## src/rtl/uart_tx.sv

```systemverilog
// uart_tx: 8N1 / 8N2 serial transmitter fed by a valid/ready byte stream.
// Frame is LSB first on an idle-high line. txd is a flop that follows the
// FSM state one cycle later, so a byte accepted on edge T drives the start
// bit from edge T+1 onward and the frame ends exactly one idle cycle before
// the next possible start.
// Optional: define UART_TX_PARITY_EN to insert one even-parity bit between
// the data bits and the stop bit(s).
module uart_tx #(
    parameter int CLKS_PER_BIT = 868,
    parameter int STOP_BITS    = 1
) (
    input  logic       aclk,
    input  logic       aresetn,
    input  logic       s_valid,
    output logic       s_ready,
    input  logic [7:0] s_data,
    output logic       txd,
    output logic       busy
);

    localparam int CNT_W = (CLKS_PER_BIT > 1) ? $clog2(CLKS_PER_BIT) : 1;
    localparam logic [CNT_W-1:0] CNT_LAST = CNT_W'(CLKS_PER_BIT - 1);

    typedef enum logic [2:0] {
        ST_IDLE,
        ST_START,
        ST_DATA,
`ifdef UART_TX_PARITY_EN
        ST_PARITY,
`endif
        ST_STOP
    } state_t;

    state_t           state_reg;
    logic [CNT_W-1:0] baud_cnt_reg;
    logic [2:0]       bit_idx_reg;
    logic [7:0]       shift_reg;
    logic             stop_cnt_reg;
    logic             txd_reg;
    logic             busy_reg;
    logic             ready_reg;
`ifdef UART_TX_PARITY_EN
    logic             parity_reg;
`endif

    logic bit_end;
    logic last_stop;

    assign bit_end   = (baud_cnt_reg == CNT_LAST);
    // A second stop period is only needed when two stop bits are configured
    assign last_stop = (STOP_BITS == 1) || (stop_cnt_reg == 1'b1);

    assign s_ready = ready_reg;
    assign busy    = busy_reg;
    assign txd     = txd_reg;

    // Frame FSM: accepts a byte in IDLE, then times start/data/(parity)/stop
    // bit periods; txd, busy and s_ready are all registered here.
    always_ff @(posedge aclk or negedge aresetn) begin
        if (!aresetn) begin
            state_reg    <= ST_IDLE;
            baud_cnt_reg <= '0;
            bit_idx_reg  <= '0;
            shift_reg    <= '0;
            stop_cnt_reg <= 1'b0;
            txd_reg      <= 1'b1;
            busy_reg     <= 1'b0;
            ready_reg    <= 1'b1;
`ifdef UART_TX_PARITY_EN
            parity_reg   <= 1'b0;
`endif
        end else begin
            // Line level is the previous cycle's state decode
            case (state_reg)
                ST_START:  txd_reg <= 1'b0;
                ST_DATA:   txd_reg <= shift_reg[0];
`ifdef UART_TX_PARITY_EN
                ST_PARITY: txd_reg <= parity_reg;
`endif
                default:   txd_reg <= 1'b1;
            endcase

            case (state_reg)
                ST_IDLE: begin
                    if (s_valid && ready_reg) begin
                        state_reg    <= ST_START;
                        baud_cnt_reg <= '0;
                        bit_idx_reg  <= '0;
                        stop_cnt_reg <= 1'b0;
                        shift_reg    <= s_data;
                        busy_reg     <= 1'b1;
                        ready_reg    <= 1'b0;
`ifdef UART_TX_PARITY_EN
                        parity_reg   <= ^s_data;
`endif
                    end
                end
                ST_START: begin
                    if (bit_end) begin
                        baud_cnt_reg <= '0;
                        state_reg    <= ST_DATA;
                    end else begin
                        baud_cnt_reg <= baud_cnt_reg + 1'b1;
                    end
                end
                ST_DATA: begin
                    if (bit_end) begin
                        baud_cnt_reg <= '0;
                        shift_reg    <= {1'b0, shift_reg[7:1]};
                        bit_idx_reg  <= bit_idx_reg + 3'd1;
                        if (bit_idx_reg == 3'd7) begin
`ifdef UART_TX_PARITY_EN
                            state_reg <= ST_PARITY;
`else
                            state_reg <= ST_STOP;
`endif
                        end
                    end else begin
                        baud_cnt_reg <= baud_cnt_reg + 1'b1;
                    end
                end
`ifdef UART_TX_PARITY_EN
                ST_PARITY: begin
                    if (bit_end) begin
                        baud_cnt_reg <= '0;
                        state_reg    <= ST_STOP;
                    end else begin
                        baud_cnt_reg <= baud_cnt_reg + 1'b1;
                    end
                end
`endif
                ST_STOP: begin
                    if (bit_end) begin
                        baud_cnt_reg <= '0;
                        if (last_stop) begin
                            stop_cnt_reg <= 1'b0;
                            state_reg    <= ST_IDLE;
                            busy_reg     <= 1'b0;
                            ready_reg    <= 1'b1;
                        end else begin
                            stop_cnt_reg <= 1'b1;
                        end
                    end else begin
                        baud_cnt_reg <= baud_cnt_reg + 1'b1;
                    end
                end
                default: begin
                    state_reg <= ST_IDLE;
                    busy_reg  <= 1'b0;
                    ready_reg <= 1'b1;
                end
            endcase
        end
    end

endmodule
```

## config.mk

```make
export PLATFORM = asap7
export DESIGN_NAME = uart_tx
export DESIGN_NICKNAME = d
export VERILOG_FILES = /design/src/rtl/uart_tx.sv
export SDC_FILE = /design/constraint.sdc
export NUM_CORES = 1
export LEC_CHECK = 0
export ABC_AREA = 0
export BUFFER_PORTS_ARGS = -buffer_cell BUFx2_ASAP7_75t_R
export CORE_UTILIZATION = 59
export CORNER = BC
export DETAILED_ROUTE_END_ITERATION = 16
export PLACE_DENSITY_LB_ADDON = 0.1
export SLEW_MARGIN = 25
export SYNTH_ARGS = -nofsm -noshare
export SYNTH_HDL_FRONTEND = slang
export SYNTH_SLANG_ARGS = --single-unit
export TNS_END_PERCENT = 1
```

## constraint.sdc

```tcl
# times in ps, capacitances in fF
create_clock -name aclk -period 230 [get_ports aclk]
set_input_delay 34.5 -clock aclk [delete_from_list [all_inputs] [get_ports aclk]]
set_output_delay 34.5 -clock aclk [all_outputs]
set_load 1 [all_outputs]
```

After elaboration in Yosys (flattened, before gate mapping)
Index checks and enable logic that the tools add are counted.
Storage, ports and cells
  logic and storage cells: 52
  output and inout bits: 3
  bits in registers: 27
  input bits: 11
Cells by class
  add/sub/neg operators: 2
  bitwise gates (word level): 1
  reductions and logical operators: 10
  multiplexer cells: 22
  equality and inequality tests: 10
Operator list (number)
  3-bit 2-to-1 mux: 7
  10-bit 2-to-1 mux: 2
  10-bit one-hot mux with 2 select lines: 1
  8-bit 2-to-1 mux: 2
  8-bit one-hot mux with 2 select lines: 1
  3-bit one-hot mux with 4 select lines: 1
  10-bit by 1-bit adder with 10-bit output (second input constant): 1
  10-bit equality test (second input constant): 1
  2-bit != test (second input constant): 5
  3-bit by 2-bit equality test with 1-bit output (second input constant): 2
  1-bit one-hot mux with 3 select lines: 2
  3-bit one-hot mux with 2 select lines: 1
  3-bit AND reduction: 2
  5-bit AND reduction: 1
  1-bit 2-to-1 mux: 4
  2-bit nonzero test: 2
  3-bit by 1-bit adder with 3-bit output (second input constant): 1
  3-bit by 1-bit equality test with 1-bit output (second input constant): 1
  3-bit equality test (second input constant): 1
  3-bit logical NOT: 1
  3-bit OR reduction: 1
  1-bit one-hot mux with 2 select lines: 1
  2-bit AND reduction: 1
  2-bit OR reduction: 1
  2 further kinds: 2

Logic depth before layout (Yosys ltp)
Gate-level depths: netlist (run 1).
  depth in word-level cells: 4
  depth in mapped cells: 6
  gate-level depth less buffers: 4

Worst setup path before layout (run 1)
OpenSTA, ideal clock, no wires.
  path type: reg2reg
  start point: reg baud_cnt_reg[0]
  end point: reg shift_reg[1]
  path buffers: 2
  arrival time: 179.6 ps
  cell stages (with the launch flop): 7
  data required time: 215.4 ps
  path slack: 35.8 ps
  cells stage by stage: DFFASRHQNx1 > OR2x6 > OR5x1 > BUFx6f > OAI21x1 > BUFx3 > AO21x2
On the way
  word-level cells in the longest chain between the ends: 3
RTL lines
  from (decl): line 35  | logic [CNT_W-1:0] baud_cnt_reg;
  from (signal assigned): line 103  | baud_cnt_reg <= baud_cnt_reg + 1'b1;
  from (signal assigned): line 119  | baud_cnt_reg <= baud_cnt_reg + 1'b1;
  from (signal assigned): line 144  | baud_cnt_reg <= baud_cnt_reg + 1'b1;
  10-bit equality test: line 49  | assign bit_end = (baud_cnt_reg == CNT_LAST);
  2-bit != test (no source line)
  3-bit AND reduction (no source line)
  to (signal assigned): line 90  | shift_reg <= s_data;
  to (signal assigned): line 109  | shift_reg <= {1'b0, shift_reg[7:1]};
  to (decl): line 37  | logic [7:0] shift_reg;
Every way passes these cells.
A chain may end at the register's enable or synchronous reset.

Final worst setup path (run 1)
  start point: reg baud_cnt_reg[0]
  end point: reg shift_reg[2]
The elaborated chain is that of the path after synthesis.

==> results of run 1 <==
[per-stage QoR]
step,instance area (sq um),std cells,util
3_3_place_gp,25.47,246,0.7027
6_report,25.69,249,0.7088
2_1_floorplan,23.56,191,-
3_5_place_dp,25.47,246,0.7027
4_1_cts,25.69,249,0.7088
5_1_grt,25.69,249,0.7088
[logic make-up (layout without fill, tap and decap cells)]
logic type | after synthesis | after routing | synth area share
compound gates | 44 | 44 | 0.2161
xor+xnor | 1 | 1 | 0.007138
buf+inv | 35 | 49 | 0.09280
flops | 26 | 26 | 0.4387
other cells | 1 | 26 | 0.001947
simple gates | 59 | 59 | 0.2433
[routing by layer]
| layer | vias up | GRT usage | share of wire |
|---|---|---|---|
| M1 | 622 | - | - |
| M2 | 866 | 0.1716 | 0.36 |
| M3 | 99 | 0.1506 | 0.51 |
| M4 | 12 | 0.01238 | 0.095 |
| M5 | 0 | 0.02079 | 0.032 |
| M6 | 0 | 0 | 0 |
| M7 | - | 0 | 0 |
[layout make-up]
| cell class | count | area [sq um] | area share |
|---|---|---|---|
| timing repair buffer | 20 | 1.560 | 0.06073 |
| multi-input combinational | 104 | 10.48 | 0.4081 |
| tap | 44 | 1.283 | 0.04994 |
| clock buffer | 3 | 0.2187 | 0.008513 |
| sequential | 26 | 9.856 | 0.3837 |
| tie | 26 | 1.137 | 0.04427 |
| inverter | 26 | 1.152 | 0.04484 |
[cell usage in the layout, fill, tap and decap left out, types with 4 or more instances in the layout]
master / instances
AND2x2: 7
AND3x1: 13
AND4x1: 4
AO21x1: 13
AO21x2: 6
BUFx2: 16
BUFx3: 7
DFFASRHQNx1: 26
INVx1: 25
NAND2x1: 8
NOR2x1: 7
OA211x2: 8
OA21x2: 5
OAI21x1: 5
OR3x1: 9
TIEHIx1: 26
[worst max-delay path, delay by kind of cell (launching register included)]
| kind | cells | cell delay (ps) |
|---|---|---|
| buf+inv | 1 | 23 |
| flops | 1 | 60 |
| compound gates | 2 | 43 |
| simple gates | 2 | 65 |
[report_power, final]
group          internal (mW)  switching [mW]  leakage, nW
Combinational          0.121           0.112         9.20
Clock                 0.0180          0.0457        0.130
Sequential             0.200          0.0445         2.85
[how the worst max path moves through the flow]
stage	start	endpoint	slack (ps)
floorplan	baud_cnt_reg[0]	shift_reg[1]	36
global placement	baud_cnt_reg[0]	shift_reg[4]	35
detailed placement	baud_cnt_reg[0]	shift_reg[4]	31
CTS	baud_cnt_reg[0]	shift_reg[4]	26
global route	baud_cnt_reg[0]	shift_reg[4]	20
finish	baud_cnt_reg[0]	shift_reg[2]	26
==> results by group, run 1 <==
Outcome
  • Status: completed

CTS
  • H-tree depth: 1
  • Clk slew on worst S/H paths: 28 ps
  • Worst-skew pair later-pin latency: 35 ps
  • Post-CTS setup buffer count: 0
  • Root buffer cell: BUFx2
  • # clock sinks: 26
  • TritonCTS clock tree: built
  • Bufs on Longest Clock Path: 2
  • Post-CTS Resized: 0
  • Number of buffers created by CTS: 3
  • Hold Buf Count CTS: 0

STA
  • Worst slew pin tran: 85.11 ps
  • RSZ-0062 raised after global routing: false
  • Final Cycle Share: 0.8852
  • Final hold violation count: 0
  • Max Clk Rate: 4.912 GHz
  • Final setup vio count: 0
  • Rel. slew slack: 0.7340
  • Minimum clock period: 203.6 ps
  • Final TNS setup: 0 ps
  • Hold WS: 4.475 ps
  • Post-Route Skew: 3.068 ps
  • Setup ws final: 26.41 ps
  • Final Max Tran Viols: 0

Synthesis
  • Synthesized area per cell: 0.1353 sq um
  • Seq/Total Area, Yosys: 0.4387
  • Asr flop ratio synth: 1.000
  • Ys Warns: 1
  • Post-synth top cells: DFFASRHQNx1 (26), INVx1 (25), AND3x1 (13), AO21x1 (13), OR3x1 (9)
  • Post-synth top area share: 0.4387
  • Synth top area cells: DFFASRHQNx1 (44%), AND3x1 (5.1%), AO21x1 (5.1%)
  • Yosys cell types: 30
  • Synth Flop Type: DFFASRHQNx1
  • Cell Area, Synth: 22.47 sq um
  • Synth area leader: DFFASRHQNx1
  • Yosys reg bits: 26
  • Most frequent cell after synthesis: DFFASRHQNx1
  • Synth Instances: 166

Placed design
  • Port bufs: 13
  • Placer congestion estimate: 0.4965
  • Pre-CTS setup slack: 30.76 ps
  • HPWL Detailed: 296.3 um

Drt
  • Vias: 1599
  • Post-route ant nets: 0
  • DR WL M3: 193 um
  • Final WL: 377 um
  • DRT iter0 DRCs: 35
  • Drt first pass iters: 2
  • Vias/cell: 6.422
  • Drt drc: 0
  • DRT M2 WL: 135 um
  • Per-cell routed wire length: 1.514 um
  • M4 Routed Length: 36 um

Setup path
  • R2r startpoint: baud_cnt_reg[0]
  • CP peak stage delay: 60 ps
  • Critical Path End Type: flop
  • Setup CP Type: reg2reg
  • Critical path arrival: 227 ps
  • Worst Setup Start Kind: flop
  • Crit path cell chain: OR2x6 -> OR5x1 -> OAI21x1 -> BUFx3 -> AO21x2
  • Max FO, Critical Path: 7
  • Worst R2R End: shift_reg[2]
  • Cell count of the worst reg-to-reg path: 5
  • CP max-delay cell: DFFASRHQNx1
  • CP required: 254 ps
  • R2R setup slack: 26 ps

Cells and area
  • Max FFs per register: 10
  • Layout cell share with drive strength beyond 1: 0.2829
  • Area delta synth->final: 14.34%
  • Final #Nets: 218
  • Diode count: 0
  • Filler cells: 214

Global route
  • Global-route wire length before repair: 641 um
  • Number of global-route vias before repair: 1494
  • Total track usage: 0.07287
  • Largest net degree at the start of global routing: 27
  • Grt ovf: 0

Power and ir drop
  • Tot Pwr: 0.5408 mW
  • Peak supply drop: 0.005874 V
  • Pwr dens: 21050 nW/um^2
  • Leakage: 12.18 nW

Die
  • CORE AREA: 36.25 sq um
  • Ports: 14
  • Die Area: 66.75 sq um
  • Row Count: 22
  • Die Span Y: 8.170 um
  • Initial Utilization: 0.6199
  • Die width: 8.170 um

Run
  • Maxcap violations: 0

Min path
  • Hold WC Path Type: in2async
(Power assumes the default switching activity.)
==> inputs of run 2 (changes only) <==
Settings changed: PLACE_DENSITY set to 0.8, PLACE_DENSITY_LB_ADDON 0.1 to unset.
==> results by group, run 2 (synthesis gave the netlist of run 1 again) <==
Outcome
  • Status: completed

Cells and area
  • Filler cells: 202 (-5.6%)
  • Max FFs per register: 10 (unchanged)
  • Final #Nets: 218 (unchanged)
  • Finished Layout Cells: 250 (+0.40%)
  • Area delta synth->final: 15.12%
  • Design Area, Final: 25.86 sq um (+0.68%)
  • Diode count: 0 (unchanged)
  • Layout cell share with drive strength beyond 1: 0.2864 (+0.003481)
  • Most frequent cells in the layout: DFFASRHQNx1 (26), TIEHIx1 (26), INVx1 (25)

CTS
  • Bufs on Longest Clock Path: 2 (unchanged)
  • TritonCTS clock tree: built
  • H-tree depth: 1 (unchanged)
  • Hold Buf Count CTS: 0 (unchanged)
  • Clk slew on worst S/H paths: 30 ps (+2 ps)
  • Number of buffers created by CTS: 3 (unchanged)
  • # clock sinks: 26 (unchanged)
  • Post-CTS setup buffer count: 0 (unchanged)
  • Post-CTS Resized: 0 (unchanged)
  • Root buffer cell: BUFx2
  • Worst-skew pair later-pin latency: 36 ps (about the same)

Drt
  • Vias/cell: 6.400 (-0.34%)
  • DR WL M3: 186 um (-3.6%)
  • DRT M2 WL: 135 um (unchanged)
  • M4 Routed Length: 38 um (+5.6%)
  • DRT iter0 DRCs: 50 (+43%)
  • Drt first pass iters: 2 (unchanged)
  • Final WL: 371 um (-1.6%)
  • Drt drc: 0 (unchanged)
  • Vias: 1600 (+0.063%)
  • Per-cell routed wire length: 1.484 um (-2.0%)
  • DR top layer: M5
  • Post-route ant nets: 0 (unchanged)

Global route
  • Total track usage: 0.07178 (-0.001093)
  • Grt ovf: 0 (unchanged)
  • Largest net degree at the start of global routing: 27 (unchanged)
  • Number of global-route vias before repair: 1526 (+2.1%)
  • Global-route wire length before repair: 631 um (-1.6%)

Setup path
  • Worst Setup Start Kind: flop
  • CP peak stage delay: 60 ps (about the same)
  • CP required: 254 ps (about the same)
  • Setup CP Type: reg2reg
  • Critical path arrival: 226 ps (about the same)
  • R2R setup slack: 28 ps (+2 ps)
  • Crit path cell chain: OR2x6 -> OR5x1 -> OAI21x1 -> BUFx3 -> AO21x2
  • Worst path top cell family by delay: simple AND/OR/NAND/NOR gates
  • Critical Path End Type: flop
  • CP Depth: 5 (unchanged)
  • CP max-delay cell: DFFASRHQNx1
  • Cell count of the worst reg-to-reg path: 5 (unchanged)
  • Buf+Inv Stages, Crit Path: 1 (unchanged)
  • Max FO, Critical Path: 6 (-1)

Placed design
  • Placer congestion estimate: 0.5058 (+1.9%)
  • Port bufs: 13 (unchanged)
  • Placed cell areas: 25.47 sq um (unchanged)
  • Dpl cells: 246 (unchanged)
  • HPWL Detailed: 294.6 um (-0.57%)
  • Pre-CTS setup slack: 31.63 ps (+0.8629 ps)

Die
  • Ports: 14 (unchanged)
  • Die Area: 66.75 sq um (unchanged)
  • Initial Utilization: 0.6199 (unchanged)
  • Die Span Y: 8.170 um (unchanged)
  • Row Count: 22 (unchanged)
  • Die width: 8.170 um (unchanged)
  • CORE AREA: 36.25 sq um (unchanged)

Min path
  • Hold path depth: 3
  • Hold WC Path Type: in2reg

Power and ir drop
  • Peak supply drop: 0.006554 V (+12%)
  • Pwr dens: 21760 nW/um^2 (+3.4%)
  • Leakage: 12.33 nW (+1.2%)

STA
  • Final TNS setup: 0 ps (unchanged)
  • Minimum clock period: 202.0 ps (-1.617 ps)
  • Final setup vio count: 0 (unchanged)
  • RSZ-0062 raised after global routing: false
  • Final hold violation count: 0 (unchanged)
  • Worst slew pin tran: 86.05 ps (+0.9434 ps)
  • Post-Route Skew: 3.187 ps (+0.1198 ps)
  • Final Max Tran Viols: 0 (unchanged)
  • Final Cycle Share: 0.8781 (-0.007033)
  • Rel. slew slack: 0.7311 (-0.002949)
  • Max Clk Rate: 4.951 GHz (+0.80%)
  • Setup ws final: 28.03 ps (+1.617 ps)
  • Hold WS: 5.445 ps (+0.9705 ps)

Run
  • Maxcap violations: 0 (unchanged)
run 2: cell count changes in the layout (fill, tap and decap cells not counted), sizes merged:
cell / before / now
BUF: 23 / 24
run 2: layout make-up:
class	instances	area, sq um	share of cell area
timing repair buffer	20	1.560	0.06032
sequential	26	9.856	0.3811
tie	26	1.137	0.04397
inverter	26	1.152	0.04453
clock buffer	4	0.3937	0.01522
multi-input combinational	104	10.48	0.4053
tap	44	1.283	0.04961
run 2: per-stage QoR:
| stage | util | power [mW] |
|---|---|---|
| 2_1_floorplan | - | 0.4402 |
| 3_3_place_gp | 0.7027 | 0.4744 |
| 3_5_place_dp | 0.7027 | 0.4808 |
| 4_1_cts | 0.7136 | 0.5637 |
| 5_1_grt | 0.7136 | 0.5836 |
| 6_report | 0.7136 | 0.5629 |
run 2: path summary, 6_finish.rpt:
kind / end / startpoint
max: shift_reg[3] / baud_cnt_reg[0]
max reg2reg: shift_reg[3] / baud_cnt_reg[0]
min in group asynchronous: baud_cnt_reg[9] / aresetn
max in group asynchronous: txd / aresetn
min reg2reg: shift_reg[7] / shift_reg[7]
min: shift_reg[7] / s_data[7]
run 2: metal layers:
metal  GRT usage  vias to the layer above
M7             0                        -
M6             0                        0
M5       0.01949                        0
M4       0.01858                       12
M3        0.1458                       97
M2        0.1670                      868
M1             -                      623
run 2: worst min-delay path, delay by kind of cell:
kind	cells	cell delay (ps)
buf+inv	2	16
compound gates	1	6
run 2: power by group:
part	total, mW	internal, mW	switching [mW]
registers	0.245	0.200	0.0447
logic	0.232	0.121	0.111
clock network	0.0859	0.0375	0.0485
==> inputs of run 3 (changes only) <==
Settings changed: CELL_PAD_IN_SITES_DETAIL_PLACEMENT set to 1, CELL_PAD_IN_SITES_GLOBAL_PLACEMENT set to 1, CORE_UTILIZATION 59 to 48, PLACE_DENSITY 0.8 to unset, PLACE_DENSITY_LB_ADDON set to 0.1.
==> results by group, run 3 (synthesis gave the netlist of run 1 again) <==
Outcome
  • Status: completed

Setup path
  • Worst Setup Start Kind: flop
  • Critical path arrival: 234 ps (+8 ps)
  • Crit path cell chain: OR2x6 -> OR5x1 -> OAI21x1 -> BUFx3 -> AO21x2
  • Critical Path End Type: flop
  • CP required: 259 ps (+5 ps)
  • CP peak stage delay: 61 ps (about the same)
  • Setup CP Type: reg2reg
  • Max FO, Critical Path: 9 (+3)
  • CP max-delay cell: DFFASRHQNx1
  • Worst path top cell family by delay: simple AND/OR/NAND/NOR gates
  • Buf+Inv Stages, Crit Path: 1 (unchanged)

Power and ir drop
  • Leakage: 12.25 nW (-0.68%)
  • Peak supply drop: 0.005166 V (-21%)
  • Pwr dens: 21180 nW/um^2 (-2.7%)
  • Tot Pwr: 0.5493 mW (-2.4%)

Placed design
  • Dpl cells: 252 (+2.4%)
  • Port bufs: 13 (unchanged)
  • Pre-CTS setup slack: 27.79 ps (-3.837 ps)
  • Placer congestion estimate: 0.4929 (-2.6%)
  • Placed cell areas: 25.65 sq um (+0.69%)
  • HPWL Detailed: 335.5 um (+14%)

Cells and area
  • Max FFs per register: 10 (unchanged)
  • Final #Nets: 218 (unchanged)
  • Design Area, Final: 25.94 sq um (+0.28%)
  • Diode count: 0 (unchanged)
  • Filler cells: 362 (+79%)
  • Finished Layout Cells: 256 (+2.4%)
  • Layout cell share with drive strength beyond 1: 0.2864 (unchanged)
  • Most frequent cells in the layout: DFFASRHQNx1 (26), TIEHIx1 (26), INVx1 (25)
  • Area delta synth->final: 15.44%

Drt
  • Drt first pass iters: 3 (+1)
  • DRT M2 WL: 164 um (+21%)
  • DR WL M3: 246 um (+32%)
  • Vias/cell: 6.254 (-2.3%)
  • Drt drc: 0 (unchanged)
  • M4 Routed Length: 22 um (-42%)
  • Vias: 1601 (+0.063%)
  • Final WL: 441 um (+19%)
  • DRT iter0 DRCs: 18 (-64%)
  • Per-cell routed wire length: 1.723 um (+16%)
  • Post-route ant nets: 0 (unchanged)

STA
  • Max Clk Rate: 4.882 GHz (-1.4%)
  • Setup ws final: 25.17 ps (-2.853 ps)
  • Final setup vio count: 0 (unchanged)
  • Minimum clock period: 204.8 ps (+2.853 ps)
  • Worst slew pin tran: 87.06 ps (+1.007 ps)
  • Final hold violation count: 0 (unchanged)
  • Rel. slew slack: 0.7279 (-0.003145)
  • Final Max Tran Viols: 0 (unchanged)
  • Post-Route Skew: 4.325 ps (+1.138 ps)
  • Final TNS setup: 0 ps (unchanged)
  • Final Cycle Share: 0.8906 (+0.01241)
  • RSZ-0062 raised after global routing: false

CTS
  • H-tree depth: 1 (unchanged)
  • TritonCTS clock tree: built
  • Root buffer cell: BUFx2
  • Post-CTS setup buffer count: 0 (unchanged)
  • Worst-skew pair later-pin latency: 38 ps (+2 ps)
  • Bufs on Longest Clock Path: 2 (unchanged)
  • Number of buffers created by CTS: 3 (unchanged)
  • Clk slew on worst S/H paths: 34 ps (+4 ps)
  • Post-CTS Resized: 0 (unchanged)
  • Hold Buf Count CTS: 0 (unchanged)
  • # clock sinks: 26 (unchanged)

Global route
  • Largest net degree at the start of global routing: 27 (unchanged)
  • Total track usage: 0.07459 (+0.002813)
  • Grt ovf: 0 (unchanged)
  • Number of global-route vias before repair: 1696 (+11%)
  • Global-route wire length before repair: 741 um (+17%)

Die
  • Die width: 8.841 um (+8.2%)
  • Row Count: 25 (+14%)
  • CORE AREA: 45.93 sq um (+27%)
  • Die Area: 78.16 sq um (+17%)
  • Initial Utilization: 0.4892 (-0.1307)
  • Ports: 14 (unchanged)
  • Die Span Y: 8.841 um (+8.2%)

Run
  • Maxcap violations: 0 (unchanged)

Min path
  • Hold WC Path Type: in2reg
[run 3: cell types whose count changed in the layout (fill, tap and decap cells not counted)]
cell / delta
BUFx8: -1
INVx3: +1
[run 3: cell type report]
cell class / instances / area, sq um / share of cell area
clock buffers: 3 / 0.2187 / 0.008432
multi-input cells: 104 / 10.48 / 0.4042
clock inverters: 1 / 0.07290 / 0.002811
inverters: 26 / 1.152 / 0.04441
well taps: 50 / 1.458 / 0.05621
tie cells: 26 / 1.137 / 0.04384
flip-flops and latches: 26 / 9.856 / 0.3800
repair buffers: 20 / 1.560 / 0.06015
[run 3: path summary, 6_finish.rpt]
check / to / slack, ps / depth (start not counted) / from
max: shift_reg[6] / 25 / 5 / baud_cnt_reg[0]
min: shift_reg[7] / 4 / 3 / s_data[7]
max reg2reg: shift_reg[6] / 25 / 5 / baud_cnt_reg[0]
min reg2reg: shift_reg[7] / 39 / 1 / shift_reg[7]
max in group asynchronous: s_ready / 185 / 1 / aresetn
min in group asynchronous: shift_reg[6] / 4 / 1 / aresetn
[run 3: power breakdown]
part	switching [mW]	internal (mW)	total [mW]
clock	0.0532	0.0205	0.0737
combinational	0.106	0.118	0.224
sequential	0.0514	0.200	0.252
[run 3: tightest hold or removal path, stage by stage]
cell and delay (ps):
BUFx2 11, INVx1 6, OAI22x1 6
[run 3: layer usage]
metal / vias to the layer above / track usage / part of all wire
M1: 623 / - / -
M3: 52 / 0.1759 / 0.56
M7: - / 0 / 0
M4: 9 / 0.01597 / 0.050
M2: 917 / 0.1438 / 0.37
M6: 0 / 0 / 0
M5: 0 / 0.02065 / 0.018
[run 3: per-stage QoR]
stage	utilization	hold WS [ps]
after detailed placement	0.5584	38.85
final	0.5648	3.663
after global routing	0.5648	1.633
after CTS	0.5648	2.696
after global placement	0.5584	38.72
after floorplan	-	8.708
